[src/rtl/rc4_pkg.sv]
// Shared RC4 definitions: byte type, default message length and the
// PRGA/decrypt state encoding.
package rc4_pkg;

  typedef logic [7:0] byte_t;

  // Message length shared by the key-schedule stage, this stage and the top.
  localparam int MSG_LENGTH_DEF = 32;

  typedef enum logic [3:0] {
    ST_IDLE  = 4'd0,
    ST_RD_I  = 4'd1,
    ST_LAT_I = 4'd2,
    ST_RD_J  = 4'd3,
    ST_LAT_J = 4'd4,
    ST_WR_I  = 4'd5,
    ST_WR_J  = 4'd6,
    ST_RD_F  = 4'd7,
    ST_LAT_F = 4'd8,
    ST_WR_D  = 4'd9,
    ST_DONE  = 4'd10
  } prga_state_e;

endpackage

[src/rtl/rc4_prga_decrypt_if.sv]
// Bundle of the start/finish handshake plus the S-memory, encrypted ROM and
// decrypted RAM ports of the PRGA stage. The master side is the PRGA engine,
// the slave side is the controller and the memories.
interface rc4_prga_decrypt_if #(
  parameter int MSG_ADDR_W = 5
) ();
  import rc4_pkg::*;

  logic                  start;
  logic                  finish;
  byte_t                 s_address;
  byte_t                 s_data;
  logic                  s_wren;
  byte_t                 s_q;
  logic [MSG_ADDR_W-1:0] rom_address;
  byte_t                 rom_q;
  logic [MSG_ADDR_W-1:0] dec_address;
  byte_t                 dec_data;
  logic                  dec_wren;

  modport master (
    input  start,
    output finish,
    output s_address,
    output s_data,
    output s_wren,
    input  s_q,
    output rom_address,
    input  rom_q,
    output dec_address,
    output dec_data,
    output dec_wren
  );

  modport slave (
    output start,
    input  finish,
    input  s_address,
    input  s_data,
    input  s_wren,
    output s_q,
    input  rom_address,
    output rom_q,
    input  dec_address,
    input  dec_data,
    input  dec_wren
  );

endinterface

[src/rtl/rc4_prga_decrypt.sv]
// RC4 keystream generator and decryptor. Runs the PRGA loop over the
// encrypted ROM, swapping S-memory entries and writing each plaintext byte
// to the decrypted RAM. All memories are synchronous-read, so every read
// is split into an address cycle and a latch cycle; 9 cycles per byte.
module rc4_prga_decrypt
  import rc4_pkg::*;
#(
  parameter int MSG_LENGTH = MSG_LENGTH_DEF,
  parameter int MSG_ADDR_W = 5
) (
  input  logic                  clk,
  input  logic                  reset,
  rc4_prga_decrypt_if.master    bus
);

  localparam logic [MSG_ADDR_W-1:0] K_LAST = MSG_ADDR_W'(MSG_LENGTH - 1);

  prga_state_e           state_q;

  // Datapath registers
  byte_t                 i_q;
  byte_t                 j_q;
  logic [MSG_ADDR_W-1:0] k_q;
  byte_t                 si_q;
  byte_t                 sj_q;

  // Registered outputs
  logic                  finish_q;
  byte_t                 s_address_q;
  byte_t                 s_data_q;
  logic                  s_wren_q;
  logic [MSG_ADDR_W-1:0] rom_address_q;
  logic [MSG_ADDR_W-1:0] dec_address_q;
  byte_t                 dec_data_q;
  logic                  dec_wren_q;

  // Next-value arithmetic; all 8-bit sums wrap silently mod 256
  byte_t                 i_inc_d;
  byte_t                 j_sum_d;
  byte_t                 f_idx_d;
  byte_t                 dec_byte_d;
  logic [MSG_ADDR_W-1:0] k_inc_d;

  // Combinational index/data arithmetic feeding the FSM
  always_comb begin
    i_inc_d    = i_q + 8'd1;
    j_sum_d    = j_q + bus.s_q;
    f_idx_d    = si_q + sj_q;
    dec_byte_d = bus.s_q ^ bus.rom_q;
    k_inc_d    = k_q + MSG_ADDR_W'(1);
  end

  // PRGA FSM with datapath registers and Moore outputs registered on entry
  always_ff @(posedge clk) begin
    if (reset) begin
      state_q       <= ST_IDLE;
      i_q           <= 8'd0;
      j_q           <= 8'd0;
      k_q           <= '0;
      si_q          <= 8'd0;
      sj_q          <= 8'd0;
      finish_q      <= 1'b0;
      s_address_q   <= 8'd0;
      s_data_q      <= 8'd0;
      s_wren_q      <= 1'b0;
      rom_address_q <= '0;
      dec_address_q <= '0;
      dec_data_q    <= 8'd0;
      dec_wren_q    <= 1'b0;
    end else begin
      // Write strobes are single-cycle unless a write state re-asserts them
      s_wren_q   <= 1'b0;
      dec_wren_q <= 1'b0;
      case (state_q)
        ST_IDLE: begin
          if (bus.start) begin
            // i, j, k clear on leaving IDLE; RD_I then sees i = 0 + 1
            i_q         <= 8'd1;
            j_q         <= 8'd0;
            k_q         <= '0;
            s_address_q <= 8'd1;
            state_q     <= ST_RD_I;
          end else begin
            state_q     <= ST_IDLE;
          end
        end
        ST_RD_I: begin
          state_q <= ST_LAT_I;
        end
        ST_LAT_I: begin
          si_q        <= bus.s_q;
          j_q         <= j_sum_d;
          s_address_q <= j_sum_d;
          state_q     <= ST_RD_J;
        end
        ST_RD_J: begin
          state_q <= ST_LAT_J;
        end
        ST_LAT_J: begin
          // S[i] <= old S[j]
          sj_q        <= bus.s_q;
          s_address_q <= i_q;
          s_data_q    <= bus.s_q;
          s_wren_q    <= 1'b1;
          state_q     <= ST_WR_I;
        end
        ST_WR_I: begin
          // S[j] <= old S[i]; when i == j both writes store the same byte
          s_address_q <= j_q;
          s_data_q    <= si_q;
          s_wren_q    <= 1'b1;
          state_q     <= ST_WR_J;
        end
        ST_WR_J: begin
          // After the swap S[i]+S[j] equals old S[j]+old S[i]
          s_address_q   <= f_idx_d;
          rom_address_q <= k_q;
          state_q       <= ST_RD_F;
        end
        ST_RD_F: begin
          state_q <= ST_LAT_F;
        end
        ST_LAT_F: begin
          dec_address_q <= k_q;
          dec_data_q    <= dec_byte_d;
          dec_wren_q    <= 1'b1;
          state_q       <= ST_WR_D;
        end
        ST_WR_D: begin
          if (k_q == K_LAST) begin
            finish_q <= 1'b1;
            state_q  <= ST_DONE;
          end else begin
            k_q         <= k_inc_d;
            i_q         <= i_inc_d;
            s_address_q <= i_inc_d;
            state_q     <= ST_RD_I;
          end
        end
        ST_DONE: begin
          // A start still held high must not restart the block
          if (!bus.start) begin
            finish_q <= 1'b0;
            state_q  <= ST_IDLE;
          end else begin
            finish_q <= 1'b1;
            state_q  <= ST_DONE;
          end
        end
        default: begin
          finish_q <= 1'b0;
          state_q  <= ST_IDLE;
        end
      endcase
    end
  end

  assign bus.finish      = finish_q;
  assign bus.s_address   = s_address_q;
  assign bus.s_data      = s_data_q;
  assign bus.s_wren      = s_wren_q;
  assign bus.rom_address = rom_address_q;
  assign bus.dec_address = dec_address_q;
  assign bus.dec_data    = dec_data_q;
  assign bus.dec_wren    = dec_wren_q;

endmodule

[src/flat_wrapper.sv]
// flat-port wrapper written by rule: the top's interface ports become plain ports
module rc4_prga_decrypt_flat import rc4_pkg::*;
#(
  parameter int MSG_LENGTH = MSG_LENGTH_DEF,
  parameter int MSG_ADDR_W = 5
)
  (clk, reset, bus_start, bus_finish, bus_s_address, bus_s_data, bus_s_wren, bus_s_q, bus_rom_address, bus_rom_q, bus_dec_address, bus_dec_data, bus_dec_wren);
  rc4_prga_decrypt_if #(.MSG_ADDR_W(MSG_ADDR_W)) bus_i ();
  input  logic clk;
  input  logic reset;
  input wire logic [$bits(bus_i.start)-1:0] bus_start;
  output wire logic [$bits(bus_i.finish)-1:0] bus_finish;
  output wire logic [$bits(bus_i.s_address)-1:0] bus_s_address;
  output wire logic [$bits(bus_i.s_data)-1:0] bus_s_data;
  output wire logic [$bits(bus_i.s_wren)-1:0] bus_s_wren;
  input wire logic [$bits(bus_i.s_q)-1:0] bus_s_q;
  output wire logic [$bits(bus_i.rom_address)-1:0] bus_rom_address;
  input wire logic [$bits(bus_i.rom_q)-1:0] bus_rom_q;
  output wire logic [$bits(bus_i.dec_address)-1:0] bus_dec_address;
  output wire logic [$bits(bus_i.dec_data)-1:0] bus_dec_data;
  output wire logic [$bits(bus_i.dec_wren)-1:0] bus_dec_wren;
  assign bus_i.start = bus_start;
  assign bus_finish = bus_i.finish;
  assign bus_s_address = bus_i.s_address;
  assign bus_s_data = bus_i.s_data;
  assign bus_s_wren = bus_i.s_wren;
  assign bus_i.s_q = bus_s_q;
  assign bus_rom_address = bus_i.rom_address;
  assign bus_i.rom_q = bus_rom_q;
  assign bus_dec_address = bus_i.dec_address;
  assign bus_dec_data = bus_i.dec_data;
  assign bus_dec_wren = bus_i.dec_wren;
  rc4_prga_decrypt #(.MSG_LENGTH(MSG_LENGTH), .MSG_ADDR_W(MSG_ADDR_W)) u_core (.clk(clk), .reset(reset), .bus(bus_i));
endmodule
[config.mk]
export PLATFORM = asap7
export DESIGN_NAME = rc4_prga_decrypt_flat
export DESIGN_NICKNAME = d
export VERILOG_FILES = /design/src/rtl/rc4_pkg.sv /design/src/rtl/rc4_prga_decrypt_if.sv /design/src/rtl/rc4_prga_decrypt.sv /design/src/flat_wrapper.sv
export SDC_FILE = /design/constraint.sdc
export NUM_CORES = 1
export LEC_CHECK = 0
export CAP_MARGIN = 20
export CORE_MARGIN = 1
export CORE_UTILIZATION = 45
export CORNER = WC
export DETAILED_ROUTE_END_ITERATION = 16
export DONT_BUFFER_PORTS = 1
export GPL_TIMING_DRIVEN = 1
export PLACE_DENSITY_LB_ADDON = 0.08
export SLEW_MARGIN = 25
export SYNTH_ARGS = -nofsm -noshare
export SYNTH_HDL_FRONTEND = slang
export SYNTH_SLANG_ARGS = --single-unit
[constraint.sdc]
# times in ps, capacitances in fF
create_clock -name clk -period 740 [get_ports clk]
set_input_delay 37 -clock clk [delete_from_list [all_inputs] [get_ports clk]]
set_output_delay 37 -clock clk [all_outputs]
set_load 0.5 [all_outputs]
; ---- Yosys cells after proc, flatten, opt, wreduce, memory -nomap -nowiden
; Cells that the tools add are included.
[word_totals]
register_bits = 78
in_bits = 19
output_inout_bits = 37
word_cells = 64
[classes]
add_sub_neg = 4
eq_ne = 14
muxes = 19
bitwise_logic = 2
reduce_logical = 11
[op_table]
columns = cell, count
row1 = $pmux 8 s2, 3
row2 = $pmux 8 s6, 1
row3 = $pmux 4 s11, 1
row4 = $mux 8, 3
row5 = $add 8x8->8, 2
row6 = $eq 4x3->1 const B, 4
row7 = $eq 4x4->1 const B, 3
row8 = $mux 5, 2
row9 = $pmux 5 s2, 1
row10 = $reduce_or 9->1, 1
row11 = $add 8x1->8 const B, 1
row12 = $eq 4x2->1 const B, 2
row13 = $mux 4, 2
row14 = $xor 8x8->8, 1
row15 = $reduce_and 3->1, 2
row16 = $reduce_bool 2->1, 3
row17 = $reduce_bool 6->1, 1
row18 = $add 5x1->5 const B, 1
row19 = $eq 5x5->1 const B, 1
row20 = $mux 1, 5
row21 = $eq 4x1->1 const B, 1
row22 = $logic_not 4->1, 1
row23 = $ne 2x2->1 const B, 2
row24 = $reduce_and 2->1, 2
row25 = other kinds (4), 4

; ---- Longest topological paths before layout
[depth]
word_depth = 4
mapped_depth = 10
mapped_depth_nobuf = 10

; ---- Worst setup path after synthesis
; OpenSTA, ideal clock, no wires.
[synth_path]
path_type = register to register
startpoint = register u_core.j_q[0]
endpoint = register u_core.s_address_q[7] (netlist: u_core.bus.s_address[7])
setup_ps = 28.8
arrival_ps = 465.3
required_time_ps = 711.2
slack_ps = 245.9
path_stages_with_launch = 11
n_path_buf = 0
synth_period_minus_slack_ps = 494.1
path_cell_list = DFFHQNx1 INVx1 AND2x2 FAx1 INVx1 FAx1 MAJx2 OR4x1 NAND3x1 AND3x1 OA31x2
[synth_between]
elab_chain_cells = 2
[synth_rtl]
columns = element, line
row1 = "start, declared", rc4_prga_decrypt.sv:22  ; byte_t j_q;
row2 = "start signal, assigned", rc4_prga_decrypt.sv:92  ; j_q <= j_sum_d;
row3 = $add 8x8->8, rc4_prga_decrypt.sv:47  ; j_sum_d = j_q + bus.s_q;
row4 = $pmux 8 s6, rc4_prga_decrypt.sv:74  ; case (state_q)
row5 = "end signal, assigned", rc4_prga_decrypt.sv:93  ; s_address_q <= j_sum_d;
row6 = "end signal, assigned", rc4_prga_decrypt.sv:102  ; s_address_q <= i_q;
row7 = "end signal, assigned", rc4_prga_decrypt.sv:109  ; s_address_q <= j_q;
row8 = "end, declared", rc4_prga_decrypt.sv:29  ; byte_t s_address_q;
; No other way between the ends.
; A chain may end at the register's enable or synchronous reset.

; ---- Worst setup path after layout
[layout_path]
startpoint = register u_core.state_q[2]
endpoint = register u_core.sj_q[6]
[layout_between]
elab_chain_cells = 1
[layout_rtl]
columns = element, line
row1 = "start, declared", rc4_prga_decrypt.sv:18  ; prga_state_e state_q;
row2 = "start signal, assigned", rc4_prga_decrypt.sv:56  ; state_q <= ST_IDLE;
row3 = "start signal, assigned", rc4_prga_decrypt.sv:82  ; state_q <= ST_RD_I;
row4 = "start signal, assigned", rc4_prga_decrypt.sv:84  ; state_q <= ST_IDLE;
row5 = $eq 4x3->1, rc4_prga_decrypt.sv:74
row6 = "end signal, assigned", rc4_prga_decrypt.sv:101  ; sj_q <= bus.s_q;
row7 = "end, declared", rc4_prga_decrypt.sv:25  ; byte_t sj_q;
; No other way between the ends.

==> key figures <==
Place
  – Gpl congestion: 0.530
  – Cells after DPL: between 500 and 600
  – Hpwl dp: 1010 um
  – Port Buffers: 0

STA
  – Slew Viols, Final: 0
  – Fin crit period: about 520 ps
  – Highest clock rate: 1.93 GHz
  – Hold Fails Final Rpt: 0
  – Slew @ Worst Pin: 210 ps
  – Relative max-transition margin: 34.5%
  – Total Neg Setup Slack: 0 ps
  – Clock Skew: 7.03 ps
  – RSZ-0062 raised after global routing: false
  – Period utilisation layout: 70.1%
  – Final setup vio count: 0

Job
  – Max_cap viols: 0

Global route
  – Grt ovf: 0
  – Largest net degree at the start of global routing: a little over 40
  – Vias in the first global route: about 4400
  – First-pass GRT wire length: 2290 um
  – GRT Total Usage: 8.60%

Pwr
  – VDD IR max: approximately 1.1 mV
  – Power per cell area: ~3200 nW/um2
  – Leak: about 900 nW

Critical path
  – CP max-delay cell: DFFHQNx1
  – CP max stage delay: 137 ps
  – CP endpoint kind: register
  – Critical path class: register to register
  – Critical Path RT: slightly above 800 ps
  – Arrival @ worst endpoint: 593 ps
  – Largest fanout on the critical path: 13
  – Critical R2R Launch: u_core.state_q[2]
  – Startpoint class of the critical path: register
  – RR Endpoint: u_core.sj_q[6]
  – Critical Path Most Common Cell: NAND2x1
  – Crit-path cells: INVx4, AND3x1, BUFx6f, BUFx3, NAND2x1, BUFx2, NAND2x1, OA211x2
  – Reg2Reg Setup Slack: 221 ps
  – R2R depth: 8

Finish
  – Post-Layout Cell Count: 642
  – N_diodes: 0
  – Fillers: 813
  – Share of post-route cells with drive strength above 1: 38.4%
  – Area Growth Syn to Fin: 1.35%
  – Nets: between 500 and 600

Detailed routing
  – Vias post-DR: 4813
  – # DRC: 0
  – Via density: between 7 and 8
  – DRT iter0 DRCs: 119
  – Final wirelength: approximately 1500 um
  – Antenna-violating nets left: 0
  – Drt wl/cell: 2.31 um
  – First-pass iteration count of the detailed router: 4

Min path
  – Worst hold stages: 3
  – WHS Endpoint: u_core.bus.dec_data[1]
  – HP Class: primary input to register
  – Hold Startpoint: bus_rom_q[1]

Logic synthesis
  – Post-Syn Instances: 585
  – Netlist cell types: 42
  – Synth Register Bits: 78
  – Ys async rst share: 0%
  – Most frequent cell after synthesis: DFFHQNx1
  – Area share of the largest cell type after synthesis: 31.8%
  – Average size of a mapped cell: 0.122 um2
  – Seq/Total Area, Yosys: a little under a third
  – Area leader, netlist: DFFHQNx1
  – Most frequent cells after synthesis: DFFHQNx1 (78), BUFx2 (76), INVx1 (70)
  – Primary FF master, synth: DFFHQNx1
  – Mapped Area: 71.5 um2
  – Syn_nets: 607
  – YS warnings: 1
  – Largest cells by area after synthesis: DFFHQNx1 (32%), OA211x2 (9.5%), BUFx2 (7.7%), NAND2x1 (6.7%), XNOR2x2 (5.4%)

Clock network
  – Worst-Skew Late Latency: 96 ps
  – H-tree Lvls: 3
  – Longest Clk Path Bufs: 2
  – Post-CTS sizing: 0
  – Worst-path clk slew: between 30 and 40 ps
  – CTS tree: built
  – Root Driver: BUFx4
  – Total CTS buffers: 9
  – CTS Sinks: 78

Die
  – Initial Util: between 40% and 50%
  – IO Pins: 56
  – Die area: 213 um2
  – Chip width: 14.6 um
  – Core area: 156 um2
  – Rows: between 40 and 50
  – Chip Height: 14.6 um

Outcome
  – Status: finished clean
-- stage by stage --
stage                     utilization [%]  hold WS, ps  cell area, um2  setup WS (ps)  power, mW
after global placement               43.6         31.0            68.1            229      0.157
after CTS                            45.7        0.277            71.5            224      0.232
after floorplan                         -         76.5            71.5            246      0.157
final                                46.4         4.99            72.5            221      0.232
after global routing                 46.4        0.856            72.5            202      0.238
after detailed placement             43.6         31.7            68.1            227      0.157
-- layer usage --
| metal | share of wire, % | up-vias | global-route usage (%) | routed length (um) |
|---|---|---|---|---|
| M7 | 0 | - | 0 | 0 |
| M4 | 8.2 | 34 | 2.43 | 121 |
| M1 | - | 1850 | - | - |
| M2 | 44 | 2684 | 20.9 | 655 |
| M5 | 2.4 | 0 | 2.53 | 36 |
| M6 | 0 | 0 | 0 | 0 |
| M3 | 45 | 245 | 16.0 | 667 |
-- worst max-delay path by stage --
stage	to	depth (start not counted)	slack, ps	from
after global routing	u_core.bus.s_address[7]	10	202	u_core.j_q[0]
after floorplan	u_core.bus.s_address[7]	10	246	u_core.j_q[0]
final	u_core.sj_q[6]	8	221	u_core.state_q[2]
after detailed placement	u_core.bus.s_address[7]	10	227	u_core.j_q[0]
after CTS	u_core.bus.s_address[7]	10	224	u_core.j_q[0]
after global placement	u_core.bus.s_address[7]	10	229	u_core.j_q[0]
-- layout make-up --
cell class	count	area, um2	share of cell area (%)
timing repair buffer	35	2.70	3.72
clock buffer	13	1.84	2.53
multi-input combinational	350	39.1	54.0
clock inverter	3	0.248	0.342
tap	92	2.68	3.70
inverter	71	3.16	4.36
sequential	78	22.8	31.4
-- power by group --
| group | internal, mW | switching [mW] |
|---|---|---|
| Sequential | 0.105 | 0.00625 |
| Clock | 0.0391 | 0.0364 |
| Combinational | 0.0223 | 0.0216 |
-- repair_timing --
| action | CTS | global route |
|---|---|---|
| setup buffers | 0 | 0 |
| endpoints found under the setup margin | 0 | 0 |
| endpoints found under the hold margin | 38 | 10 |
| hold buffers | 18 | 8 |
-- worst max-delay path, delay by kind of cell, from the launching register on --
kind                   cells  cell delay, ps
AOI/OAI and AO/OA          1              43
DFF                        1             137
and+or+nand+nor            3             123
buffers and inverters      4             185
-- layout by cell type, fill, tap and decap left out, types with 5 or more instances in the layout --
| master | Yosys | layout |
|---|---|---|
| OR3x1 | 16 | 16 |
| AOI211x1 | 11 | 11 |
| DFFHQNx1 | 78 | 77 |
| NOR2x1 | 19 | 19 |
| OR4x1 | 5 | 5 |
| INVx1 | 70 | 69 |
| XNOR2x2 | 24 | 24 |
| AND2x2 | 18 | 18 |
| BUFx4 | 0 | 9 |
| AND4x1 | 7 | 7 |
| AOI21x1 | 8 | 8 |
| OR2x2 | 11 | 11 |
| MAJx2 | 6 | 6 |
| XOR2x2 | 6 | 6 |
| NAND2x1 | 55 | 55 |
| OA21x2 | 22 | 22 |
| BUFx2 | 76 | 32 |
| AND3x1 | 13 | 13 |
| AO21x1 | 32 | 32 |
| OA211x2 | 58 | 58 |
-- logic make-up after synthesis --
family,after synthesis,synth area share (%)
AO/OA/AOI/OAI,161,26.9
XOR/XNOR,30,6.73
adder cells (fa/ha/maj),9,1.96
buffers and inverters,157,13.5
flip-flops,78,31.8
AND/OR/NAND/NOR,150,19.1
-- sequential cells by signal, indices dropped and copies added (netlist names) --
signal,cells
u_core.bus.dec_address,5
u_core.bus.dec_data,8
u_core.bus.dec_wren,1
u_core.bus.finish,1
u_core.bus.rom_address,5
u_core.bus.s_address,8
u_core.bus.s_data,8
u_core.bus.s_wren,1
u_core.i_q,8
u_core.j_q,8
u_core.k_q,5
u_core.si_q,8
u_core.sj_q,8
u_core.state_q,4
(Power assumes the default switching activity.)
